===== src/rtl/uart_prog_pkg.sv =====
// Shared definitions for the programming-link UART transmitter and receiver.
package uart_prog_pkg;

    typedef enum logic [1:0] {
        IDLE,
        START,
        DATA,
        STOP
    } tx_state_e;

    localparam int unsigned UART_DATA_BITS  = 8;
    localparam int unsigned UART_FRAME_BITS = 10;

endpackage


===== src/rtl/prog_tx_fifo.sv =====
// Byte FIFO for the programming UART transmitter; first-word-fall-through read port.
module prog_tx_fifo #(
    parameter int unsigned FifoDepth = 8
) (
    input  logic                         clk_i,
    input  logic                         system_rst_ni,
    input  logic                         push_i,
    input  logic [7:0]                   data_i,
    input  logic                         pop_i,
    output logic [7:0]                   data_o,
    output logic                         full_o,
    output logic                         empty_o,
    output logic [$clog2(FifoDepth):0]   level_o
);

    localparam int unsigned AddrW = $clog2(FifoDepth);
    localparam int unsigned LvlW  = AddrW + 1;

    logic [7:0]       mem [FifoDepth];
    logic [AddrW-1:0] wr_ptr;
    logic [AddrW-1:0] rd_ptr;
    logic [LvlW-1:0]  count;
    logic             do_push;
    logic             do_pop;

    assign full_o  = (count == LvlW'(FifoDepth));
    assign empty_o = (count == '0);
    assign level_o = count;
    assign data_o  = mem[rd_ptr];
    assign do_push = push_i && !full_o;
    assign do_pop  = pop_i && !empty_o;

    // Storage array: written on accepted pushes only, no reset needed.
    always_ff @(posedge clk_i) begin
        if (do_push) begin
            mem[wr_ptr] <= data_i;
        end
    end

    // Pointers and occupancy; simultaneous push and pop leaves the count unchanged.
    always_ff @(posedge clk_i or negedge system_rst_ni) begin
        if (!system_rst_ni) begin
            wr_ptr <= '0;
            rd_ptr <= '0;
            count  <= '0;
        end else begin
            if (do_push) begin
                wr_ptr <= wr_ptr + AddrW'(1);
            end
            if (do_pop) begin
                rd_ptr <= rd_ptr + AddrW'(1);
            end
            if (do_push && !do_pop) begin
                count <= count + LvlW'(1);
            end else if (do_pop && !do_push) begin
                count <= count - LvlW'(1);
            end
        end
    end

endmodule


===== src/rtl/uart_prog_transmitter.sv =====
// 8N1 UART transmitter with byte FIFO for the programming-link return path.
module uart_prog_transmitter
    import uart_prog_pkg::*;
#(
    parameter int unsigned FifoDepth = 8,
    parameter int unsigned ClkCntW   = 16
) (
    input  logic                         clk_i,
    input  logic                         system_rst_ni,
    input  logic [ClkCntW-1:0]           clks_per_bit_i,
    input  logic                         tx_valid_i,
    input  logic [7:0]                   tx_byte_i,
    output logic                         tx_ready_o,
    output logic                         tx_serial_o,
    output logic                         tx_active_o,
    output logic                         tx_done_o,
    output logic [$clog2(FifoDepth):0]   fifo_level_o
);

    tx_state_e          state_q;
    logic [ClkCntW-1:0] cnt_q;
    logic [ClkCntW-1:0] cpb_q;
    logic [7:0]         shreg_q;
    logic [2:0]         bit_idx_q;

    logic               fifo_full;
    logic               fifo_empty;
    logic [7:0]         fifo_rdata;
    logic               fifo_push;
    logic               fifo_pop;
    logic               cnt_last;
    logic [ClkCntW-1:0] cpb_sel;

    assign tx_ready_o = !fifo_full;
    assign fifo_push  = tx_valid_i && tx_ready_o;
    assign cnt_last   = (cnt_q == (cpb_q - ClkCntW'(1)));
    assign cpb_sel    = (clks_per_bit_i == '0) ? ClkCntW'(1) : clks_per_bit_i;
    // A byte leaves the FIFO when idle, or at the last stop-bit cycle so frames run back-to-back.
    assign fifo_pop   = !fifo_empty && ((state_q == IDLE) || ((state_q == STOP) && cnt_last));

    prog_tx_fifo #(
        .FifoDepth (FifoDepth)
    ) u_fifo (
        .clk_i         (clk_i),
        .system_rst_ni (system_rst_ni),
        .push_i        (fifo_push),
        .data_i        (tx_byte_i),
        .pop_i         (fifo_pop),
        .data_o        (fifo_rdata),
        .full_o        (fifo_full),
        .empty_o       (fifo_empty),
        .level_o       (fifo_level_o)
    );

    // Frame sequencer: bit timing, LSB-first shifting and registered line/status outputs.
    always_ff @(posedge clk_i or negedge system_rst_ni) begin
        if (!system_rst_ni) begin
            state_q     <= IDLE;
            cnt_q       <= '0;
            cpb_q       <= ClkCntW'(1);
            shreg_q     <= '0;
            bit_idx_q   <= '0;
            tx_serial_o <= 1'b1;
            tx_active_o <= 1'b0;
            tx_done_o   <= 1'b0;
        end else begin
            tx_done_o <= 1'b0;
            case (state_q)
                IDLE: begin
                    tx_serial_o <= 1'b1;
                    if (!fifo_empty) begin
                        shreg_q     <= fifo_rdata;
                        cpb_q       <= cpb_sel;
                        cnt_q       <= '0;
                        tx_serial_o <= 1'b0;
                        tx_active_o <= 1'b1;
                        state_q     <= START;
                    end
                end
                START: begin
                    if (cnt_last) begin
                        cnt_q       <= '0;
                        bit_idx_q   <= '0;
                        tx_serial_o <= shreg_q[0];
                        state_q     <= DATA;
                    end else begin
                        cnt_q <= cnt_q + ClkCntW'(1);
                    end
                end
                DATA: begin
                    if (cnt_last) begin
                        cnt_q <= '0;
                        if (bit_idx_q == 3'(UART_DATA_BITS - 1)) begin
                            tx_serial_o <= 1'b1;
                            state_q     <= STOP;
                            // done marks the final stop cycle, which is the first one when cpb is 1
                            tx_done_o   <= (cpb_q == ClkCntW'(1));
                        end else begin
                            shreg_q     <= {1'b0, shreg_q[7:1]};
                            tx_serial_o <= shreg_q[1];
                            bit_idx_q   <= bit_idx_q + 3'd1;
                        end
                    end else begin
                        cnt_q <= cnt_q + ClkCntW'(1);
                    end
                end
                STOP: begin
                    if (cnt_last) begin
                        cnt_q <= '0;
                        if (!fifo_empty) begin
                            shreg_q     <= fifo_rdata;
                            cpb_q       <= cpb_sel;
                            tx_serial_o <= 1'b0;
                            state_q     <= START;
                        end else begin
                            tx_serial_o <= 1'b1;
                            tx_active_o <= 1'b0;
                            state_q     <= IDLE;
                        end
                    end else begin
                        cnt_q     <= cnt_q + ClkCntW'(1);
                        tx_done_o <= ((cnt_q + ClkCntW'(1)) == (cpb_q - ClkCntW'(1)));
                    end
                end
                default: begin
                    state_q     <= IDLE;
                    tx_serial_o <= 1'b1;
                    tx_active_o <= 1'b0;
                end
            endcase
        end
    end

endmodule


===== config.mk =====
export PLATFORM = ihp-sg13g2
export DESIGN_NAME = uart_prog_transmitter
export DESIGN_NICKNAME = d
export VERILOG_FILES = /design/src/rtl/uart_prog_pkg.sv /design/src/rtl/prog_tx_fifo.sv /design/src/rtl/uart_prog_transmitter.sv
export SDC_FILE = /design/constraint.sdc
export NUM_CORES = 1
export LEC_CHECK = 0
export ABC_AREA = 1
export BUFFER_PORTS_ARGS = -buffer_cell sg13g2_buf_4
export CAP_MARGIN = 25
export CELL_PAD_IN_SITES_DETAIL_PLACEMENT = 1
export CELL_PAD_IN_SITES_GLOBAL_PLACEMENT = 2
export CORE_MARGIN = 20
export CORE_UTILIZATION = 40
export CTS_BUF_LIST = sg13g2_buf_8 sg13g2_buf_16
export DETAILED_ROUTE_END_ITERATION = 7
export PLACE_DENSITY = 0.84
export SLEW_MARGIN = 15
export SYNTH_ARGS = -nofsm -noshare
export SYNTH_HDL_FRONTEND = slang
export SYNTH_HIERARCHICAL = 1
export SYNTH_SLANG_ARGS = --single-unit

===== constraint.sdc =====
create_clock -name clk_i -period 6.6 [get_ports clk_i]
set_input_delay 0.66 -clock clk_i [delete_from_list [all_inputs] [get_ports clk_i]]
set_output_delay 0.66 -clock clk_i [all_outputs]
set_load 0.03 [all_outputs]

## Yosys cells after proc, flatten, opt, wreduce, memory -nomap -nowiden

Memories as Yosys holds them, arrays and structs flattened.
Cells that the tools add are included.

- Bits in registers: 58
- Memories: 1
- Memory bits (writable): 64

Memories:

| name | words | bits a word | read ports | clocked after memory_dff | write ports | RTL line | RTL |
|---|---|---|---|---|---|---|---|
| u_fifo.mem | 8 | 8 | 1 | 0 | 1 | prog_tx_fifo.sv:19 | `logic [7:0] mem [FifoDepth];` |

- Mux-type cells: 41
- Add/subtract/negate cells: 7
- Reduce and logical (&&, ||, !) cells: 26
- Eq/ne operators: 15

Operator list:

| operator | number |
|---|---|
| 2-to-1 mux 16 bit | 5 |
| one-hot mux 16 bit (2 select lines) | 2 |
| == test 16 bit | 2 |
| 2-to-1 mux 8 bit | 4 |
| one-hot mux 8 bit (3 select lines) | 1 |
| adder 16 x 1 -> 16 bit (second input constant) | 1 |
| == test 16 x 1 -> 1 bit (second input constant) | 1 |
| logical NOT 16 bit | 1 |
| subtractor 16 x 1 -> 16 bit (second input constant) | 1 |
| 2-to-1 mux 1 bit | 14 |
| inequality test 2 bit (second input constant) | 7 |
| AND reduction 4 bit | 3 |
| 2-to-1 mux 2 bit | 5 |
| adder 3 x 1 -> 3 bit (second input constant) | 3 |
| 2-to-1 mux 3 bit | 3 |
| 2-to-1 mux 4 bit | 2 |
| one-hot mux 2 bit (4 select lines) | 1 |
| logical AND 1 bit | 7 |
| one-hot mux 3 bit (2 select lines) | 1 |
| nonzero test 2 bit | 3 |
| AND reduction 5 bit | 1 |
| adder 4 x 1 -> 4 bit (second input constant) | 1 |
| == test 2 bit (second input constant) | 2 |
| == test 4 bit (second input constant) | 1 |
| other kinds (13) | 17 |

## Longest topological paths before layout

Gate-level depths: netlist of run 1.

- Depth in word-level cells: 9
- Gate-level depth with buffers: 26
- Gate-level depth less buffers: 24

## Hierarchy

The synthesis of run 1 kept the hierarchy.

Modules (own cells, without submodules):

| module | area an instance (sq um) | cells each | instances |
|---|---|---|---|
| prog_tx_fifo | 6292.1 | 371 | 1 |
| uart_prog_transmitter | 5953.0 | 457 | 1 |

## Least setup slack after synthesis of run 1

OpenSTA, ideal clock, no wires.

- Kind: register to register
- Start: register cpb_q[0]
- End: register u_fifo.count[3], in the netlist u_fifo/level_o[3]
- Slack: 4261 ps
- Stages on the path, launching flop included: 24
- Data arrival time: 2215 ps
- Path buffers: 2
- Setup time: 125 ps
- Cells stage by stage: dfrbpq_1 buf_16 inv_4 nor2_2 nand2_2 nor2_2 nand3_1 nor3_2 nand3_1 xnor2_1 nand2_1 nor2_2 nand2_2 nand2_2 nand2_2 buf_8 inv_1 nand2_1 inv_1 nand2_1 nor2_1 nand2_1 nand2_1 xnor2_1

- Cells in the longest elaborated chain, start to end: 9
- Elaborated cells on any way between the ends: 11
- Classes of those cells: add/sub: 1; eq/ne: 1; mux: 1; reduce/logical: 8

Ends and longest elaborated chain:

| item | RTL line | RTL |
|---|---|---|
| from (decl) | uart_prog_transmitter.sv:22 | `logic [ClkCntW-1:0] cpb_q;` |
| from (signal assigned) | uart_prog_transmitter.sv:60 | `cpb_q <= ClkCntW'(1);` |
| from (signal assigned) | uart_prog_transmitter.sv:73 | `cpb_q <= cpb_sel;` |
| from (signal assigned) | uart_prog_transmitter.sv:112 | `cpb_q <= cpb_sel;` |
| subtractor 16 x 1 -> 16 bit (*) | uart_prog_transmitter.sv:36 | `assign cnt_last = (cnt_q == (cpb_q - ClkCntW'(1)));` |
| == test 16 bit (*) | uart_prog_transmitter.sv:36 |  |
| logical AND 1 bit (*) | uart_prog_transmitter.sv:39 | `assign fifo_pop = !fifo_empty && ((state_q == IDLE) \|\| ((state_q == STOP) && cnt_last));` |
| logical OR 1 bit (*) | uart_prog_transmitter.sv:39 |  |
| logical AND 1 bit (*) | uart_prog_transmitter.sv:39 |  |
| named net fifo_pop | uart_prog_transmitter.sv:30 | `logic fifo_pop;` |
| logical AND 1 bit (*) | prog_tx_fifo.sv:31 | `assign do_pop = pop_i && !empty_o;` |
| logical NOT 1 bit | prog_tx_fifo.sv:53 | `if (do_push && !do_pop) begin` |
| logical AND 1 bit | prog_tx_fifo.sv:53 |  |
| 2-to-1 mux 4 bit / nonzero test 2 bit (equally long branches) | -- |  |
| to (signal assigned) | prog_tx_fifo.sv:54 | `count <= count + LvlW'(1);` |
| to (signal assigned) | prog_tx_fifo.sv:56 | `count <= count - LvlW'(1);` |
| to (decl) | prog_tx_fifo.sv:22 | `logic [LvlW-1:0] count;` |

The timed path passes the listed nets; every way through them passes the cells marked *.
A chain may end at the register's enable or synchronous reset.

## Worst setup path in the final report of run 1

- Start: register cpb_q[0]
- End: register u_fifo.count[2], in the netlist u_fifo/level_o[2]

Same word-level chain as after synthesis.

==> qor.yml, run 1 <==
clock_network:
  postCtsSetupBuffers: 0
  hold_buffers: 0
  cts_tree: "done"
  cts_buffers: 49
  clkLatencyLatePin_ps: 370
  cts-root-buf: "buf_8"
  cts.clk_slew.worst_paths_ps: 20
  cts_max_level: 5
  post_cts_resize_count: 0
  cts_buffer_depth: 3
  cts.sinks: 122
detailed_routing:
  vias: 5882
  dr_wl_metal4_um: 403
  drc: 0
  drt-metal2-wl_um: 15100
  drt_pass1_iterations: 4
  via_per_inst: 5.89
  drtAntennaViolNets: 0
  routed_wl_um: 25700
  drt_iter0_drc: 253
  wl_metal3_um: 10200
  wl_per_cell_um: 25.8
synthesis:
  ys_ff_latch: 122
  ys_seq_area_share_pct: 48.8
  ys_types: 33
  avgSynthCellArea_um2: 14.8
  ys.flop_type: "dfrbpq_1"
  synth_top_area_share_pct: 48.8
  synthesis.instances: 828
  yosys.area.top_type: "dfrbpq_1"
  yosysWarnings: 4
  netlist_top_cells_area: "dfrbpq_1 (49%), nand2_1 (12%), o21ai_1 (7.1%), nand3_1 (5.2%), xnor2_1 (3.9%)"
  syn_area_um2: 12200
critical_path:
  crit_required_ps: 6830
  critPathKind: "register to register"
  path_cells: "buf_1 > nand2_1 > nor2_1 > nand2_1 > nand2_1 > and2_1 > nor2_1 > nor2_1 > nand2_1 > nor2_1 > nand3_1 > nor2b_1 > nand2_2 > nand2_2 > nand2_2 > inv_1 > nand2_1 > inv_1 > nand2_1 > nand2_1 > nand2_1 > a22oi_1"
  cp_slowest_cell: "buf_1"
  path_common_cell: "nand2_1"
  worstPathArrival_ps: 2930
  crit_path_start_kind: "register"
  cpPeakStageDelay_ps: 210
  endpoint_kind: "register"
  crit_fanout: 8
min_path:
  hold_path.class: "register to register"
timing:
  drv_fanout: 1
  rsz0062_at_grt: "no"
  finalHoldViolCount: 0
  tightestPinTransition_ps: 396
  max_clock_freq_mhz: 371
  period_minus_slack_ps: 2700
  setup_tns_ps: 0
  fin_worst_skew_ps: 6.18
  setup_viol: 0
  drv_slew: 0
  slew_headroom_pct: 84.2
  finalCritPeriodShare_pct: 40.9
  setup_slack_ps: 3900
floorplanning:
  die_x_um: 215
  start_util_pct: 41.2
  core_area_um2: 29700
  fp-row-count: 45
  die-area_um2: 46200
  n_tap_cell: 0
  io-pin-count: 35
  dieHeight_um: 215
finish:
  drive_gt1_share_pct: 12.8
  layout_common_cells: "nand2_1 (210), dfrbpq_1 (122), o21ai_1 (96)"
  num_antenna_cells: 0
  area_growth_pct: 20.4
  final_common_cell: "nand2_1"
  seqCellArea_um2: 5980
  n_fill_cell: 2054
  multi_input_area_um2: 5500
  fin_nets: 1021
placement:
  dpl_worst_slack_ps: 3910
  port_buffers: 34
  dp.final_hpwl_um: 19900
  gp_congestion: 0.478
grt:
  track_usage_pct: 7.69
  grt_max_degree: 17
  antenna_found_initial: 0
  grt_pass1_wl_um: 41200
  grt_pass1_vias: 6268
  overflow: 0
run_status:
  violations: "max-fanout violations"
  outcome: "finished with violations"
power_and_ir_drop:
  power_density_nw_per_um2: 220
  peakVddDrop_mv: 3.61
  p_leak_nw: 928
run:
  drv_cap: 0
-- flip-flops by register name (all words and copies together), names as in the netlist --
| signal | flops |
|---|---|
| cnt_q | 16 |
| u_fifo/wr_ptr | 3 |
| tx_serial_o | 1 |
| u_fifo/rd_ptr | 3 |
| u_fifo/mem | 64 |
| state_q | 2 |
| cpb_q | 16 |
| shreg_q | 8 |
| tx_done_o | 1 |
| u_fifo/level_o | 4 |
| tx_active_o | 1 |
| bit_idx_q | 3 |
-- final cells by class --
type	count	share of cell area (%)
clock buffer	49	10.2
clock inverter	6	0.222
inverter	78	2.93
multi-input combinational	598	37.3
sequential	122	40.5
tie	64	3.15
timing repair buffer	81	5.66
-- synthesized netlist by cell type, types with 2 or more instances --
cell and count:
nor4_1 6, dfrbpq_1 122, a21o_1 4, nor3_2 3, xnor2_1 33, a22oi_1 7
o21ai_1 96, a221oi_1 11, buf_4 3, mux2_1 13, buf_8 3, inv_1 76
nor2_1 47, nor3_1 6, nand2_1 210, nand4_1 7, nand2b_1 6, buf_1 14
nor2_2 8, nand3_1 70, buf_2 8, a21oi_1 20, nor2b_1 11, and2_1 2
xor2_1 4, nand2_2 30, a21oi_2 2
-- worst paths after layout --
check / cells after the start / slack (ps) / endpoint / start
worst min-delay path: 2 / 280 / shreg_q[5] / shreg_q[5]
min in group asynchronous: 1 / 500 / cnt_q[12] / system_rst_ni
max in group asynchronous: 4 / 5260 / u_fifo/rd_ptr[2] / system_rst_ni
worst min register to register: 2 / 280 / shreg_q[5] / shreg_q[5]
worst max-delay path: 22 / 3900 / u_fifo/level_o[2] / cpb_q[0]
worst max register to register: 22 / 3900 / u_fifo/level_o[2] / cpb_q[0]
-- where the power goes --
group | switching, mW | total [mW] | internal, mW
clock | 0.288 | 1.01 | 0.720
sequential | 0.135 | 1.51 | 1.38
combinational | 0.427 | 0.717 | 0.290
total | 0.850 | 3.24 | 2.39
-- through the flow --
| stage | power (mW) | cells | instance area, µm² | util [%] | hold WS (ps) |
|---|---|---|---|---|---|
| floorplan | 2.02 | 891 | 12700 | - | 265 |
| global placement | 2.19 | 943 | 13200 | 44.4 | 277 |
| detailed placement | 2.23 | 943 | 13200 | 44.4 | 282 |
| CTS | 3.25 | 998 | 14700 | 49.6 | 289 |
| global route | 3.40 | 998 | 14700 | 49.6 | 301 |
| finish | 3.24 | 998 | 14700 | 49.6 | 285 |
-- logic make-up after synthesis --
logic type	synth area share, %
AOI/OAI and AO/OA	11.2
xor gates and xnor gates	4.39
buffers and inverters	6.25
DFF	48.8
muxes	1.93
other	0.0593
and+or+nand+nor	27.4
-- metal layers --
layer / GRT usage (%) / share of wire [%]
Metal2: 20.8 / 59
Metal3: 11.0 / 40
Metal4: 0 / 1.6
Metal5: 0 / 0
-- critical path, delay by kind of cell, from the launching register on --
family                 cells  cell delay [ps]
AO/OA/AOI/OAI              1               90
flip-flops                 1              200
buffers and inverters      3              330
AND/OR/NAND/NOR           18             1940
Power figures use the tool's default switching activity.
==> run 2: changes to the inputs <==
==> constraint.sdc (replaced) <==
create_clock -name clk_i -period 2.5 [get_ports clk_i]
set_input_delay 0.25 -clock clk_i [delete_from_list [all_inputs] [get_ports clk_i]]
set_output_delay 0.25 -clock clk_i [all_outputs]
set_load 0.03 [all_outputs]
==> run 2 against run 1 <==
Against the previous run: the run still ends with max-fanout violations unresolved; sequential power rose to 2.6 times the previous value; sequential cell count unchanged; worst setup slack worse by 3700 ps; power increased to 2.6 times the previous value; hold slack got worse by 220 ps; wire length rose by 0.49%; fmax is 20% higher; critical endpoint is now u_fifo/level_o[3].
==> qor.yml, run 2 (same netlist as run 1, synthesis figures left out) <==
detailed_routing:
  vias: 5975  # was 5882
  drt_pass1_iterations: 4  # unchanged
  wl_per_cell_um: 25.3  # was 25.8 µm
  drc: 0  # unchanged
  drt_iter0_drc: 270  # was 253
  via_per_inst: 5.86  # was 5.89
  drtAntennaViolNets: 0  # unchanged
  routed_wl_um: 25800  # was 25700 µm
placement:
  port_buffers: 34  # unchanged
  gp_congestion: 0.475  # was 0.478
  place_area_um2: 13200  # about the same
  dpl_worst_slack_ps: 42.0  # was 3910 ps
  dp.final_hpwl_um: 19800  # was 19900 µm
timing:
  setup_slack_ps: 247  # was 3900 ps
  max_clock_freq_mhz: 444  # was 371 MHz
  period_minus_slack_ps: 2250  # was 2700 ps
  setup_viol: 0  # unchanged
  fin_worst_skew_ps: 4.17  # was 6.18 ps
  slew_headroom_pct: 76.3  # was 84.2%
  finalHoldViolCount: 0  # unchanged
  finalCritPeriodShare_pct: 90.1  # was 40.9%
  tightestPinTransition_ps: 595  # was 396 ps
  hold_ws_ps: 67.6  # was 285 ps
  drv_slew: 0  # unchanged
  drv_fanout: 1  # unchanged
floorplanning:
  fp-row-count: 45  # unchanged
  core_area_um2: 29700  # unchanged
  die-area_um2: 46200  # unchanged
  dieHeight_um: 215  # unchanged
  n_tap_cell: 0  # unchanged
  io-pin-count: 35  # unchanged
  die_x_um: 215  # unchanged
  start_util_pct: 41.2  # unchanged
min_path:
  min_path_cells: 3  # was 2
  hold_path.class: "input pin to register"  # was register to register
  hp-start: "clks_per_bit_i[5]"  # was shreg_q[5]
  min_to: "cpb_q[5]"  # was shreg_q[5]
critical_path:
  crit_path_start_kind: "register"  # unchanged
  crit_required_ps: 2740  # was 6830 ps
  critPathKind: "register to register"  # unchanged
  rrSetupSlack_ps: 250  # was 3900 ps
  endpoint_kind: "register"  # unchanged
  crit_fanout: 5  # was 8
  reg2reg_depth: 20  # was 22
  worstPathArrival_ps: 2490  # was 2930 ps
  cp-startpoint: "cpb_q[4]"  # was cpb_q[0]
  reg2reg_to: "u_fifo/level_o[3]"  # was u_fifo/level_o[2]
  r2r_start: "cpb_q[4]"  # was cpb_q[0]
run:
  drv_cap: 0  # unchanged
finish:
  regMostFlops: "u_fifo/mem"  # unchanged
  reg_top3: "u_fifo/mem: 64 flops, cnt_q: 16 flops, cpb_q: 16 flops"  # unchanged
  fin_nets: 1043  # was 1021
  multi_input_area_um2: 5510  # was 5500 µm²
  final_common_cell: "nand2_1"  # unchanged
  area_growth_pct: 21.9  # was 20.4%
  n_fill_cell: 2056  # was 2054
  drive_gt1_share_pct: 13.3  # was 12.8%
  largest_reg_flops: 64  # unchanged
  layout_common_cells: "nand2_1 (208), dfrbpq_1 (121), o21ai_1 (96)"  # was nand2_1 (210), dfrbpq_1 (122), o21ai_1 (96)
  num_antenna_cells: 0  # unchanged
  seqCellArea_um2: 5980  # about the same
  fin_util_pct: 50.2  # was 49.6%
  final_area_um2: 14900  # was 14700 µm²
power_and_ir_drop:
  p_leak_nw: 917  # was 928 nW
  power.total_mw: 8.56  # was 3.24 mW
  switchingPower_mw: 2.23  # was 850 µW
  swShare_pct: 26.1  # was 26.3%
  clkPwrFrac_pct: 31.2  # about the same
  power_density_nw_per_um2: 573  # was 220 nW/µm²
  power_frac_comb_pct: 22.2  # about the same
  p_int_mw: 6.32  # was 2.39 mW
  power_frac_seq_pct: 46.6  # was 46.7%
  peakVddDrop_mv: 7.82  # was 3.61 mV
grt:
  track_usage_pct: 7.70  # was 7.69%
  grt_pass1_wl_um: 41500  # was 41200 µm
  overflow: 0  # unchanged
  grt_max_degree: 17  # unchanged
  antenna_found_initial: 0  # unchanged
  grt_pass1_vias: 6313  # was 6268
clock_network:
  cts_buffer_depth: 3  # unchanged
  cts_buffers: 49  # unchanged
  cts_tree: "done"  # unchanged
  cts.clk_slew.worst_paths_ps: 20  # about the same
  cts.sinks: 122  # unchanged
  clkLatencyLatePin_ps: 370  # about the same
  cts-root-buf: "buf_8"  # unchanged
  cts_max_level: 5  # unchanged
  hold_buffers: 0  # unchanged
run_status:
  outcome: "finished with violations"  # unchanged
  violations: "max-fanout violations"  # unchanged
## run 2: power groups by stage
stage | Sequential (mW) | Combinational (mW) | Clock, mW
global route | 4.06 | 2.16 | 2.80
CTS | 4.00 | 1.88 | 2.70
finish | 3.99 | 1.90 | 2.67
global placement | 3.98 | 1.79 | 0
floorplan | 3.90 | 1.42 | 0
detailed placement | 4.01 | 1.86 | 0
## run 2: stage by stage
step                setup TNS (ps)  cells
global route                 -37.5   1020
detailed placement               0    948
CTS                              0   1003
global placement                 0    948
finish                           0   1020
floorplan                        0    891
## run 2: layout make-up
class,count,share of cell area [%]
inverter,78,2.89
clock buffer,49,10.1
multi-input combinational,598,36.9
sequential,122,40.1
clock inverter,6,0.219
tie,64,3.11
timing repair buffer,103,6.69
## run 2: per-layer routing
| layer | routed length, µm | GRT usage [%] |
|---|---|---|
| Metal2 | 15000 | 20.8 |
| Metal3 | 10200 | 11.1 |
| Metal4 | 647 | 0.0289 |
| Metal5 | 0 | 0 |
## run 2: worst max-delay path by stage
stage | slack [ps] | cells past startpoint | endpoint
finish | 250 | 20 | u_fifo/level_o[3]
global route | -30 | 22 | u_fifo/level_o[3]
CTS | 20 | 22 | u_fifo/level_o[3]
detailed placement | 40 | 22 | u_fifo/level_o[3]
global placement | 240 | 22 | u_fifo/level_o[3]
floorplan | 160 | 23 | u_fifo/level_o[3]
## run 2: critical path: stages, from the launching register on
cell	delay (ps)
dfrbpq_1	210
nor2_2	110
nand2_1	120
nor2_2	110
nand3_1	140
nor3_2	140
nand3_1	170
xnor2_1	140
nand2_1	90
nor2_2	100
nand2_2	80
nand2_2	50
nand2_2	90
inv_1	60
nand2_2	90
inv_1	80
nand2_2	80
nor2_1	70
nand2_1	70
nand2_1	50
xnor2_1	90
## run 2: timing repair
action / in CTS / in global routing
endpoints found under the setup margin: 0 / 11
resized for setup: 0 / 7
setup buffers: 0 / 17
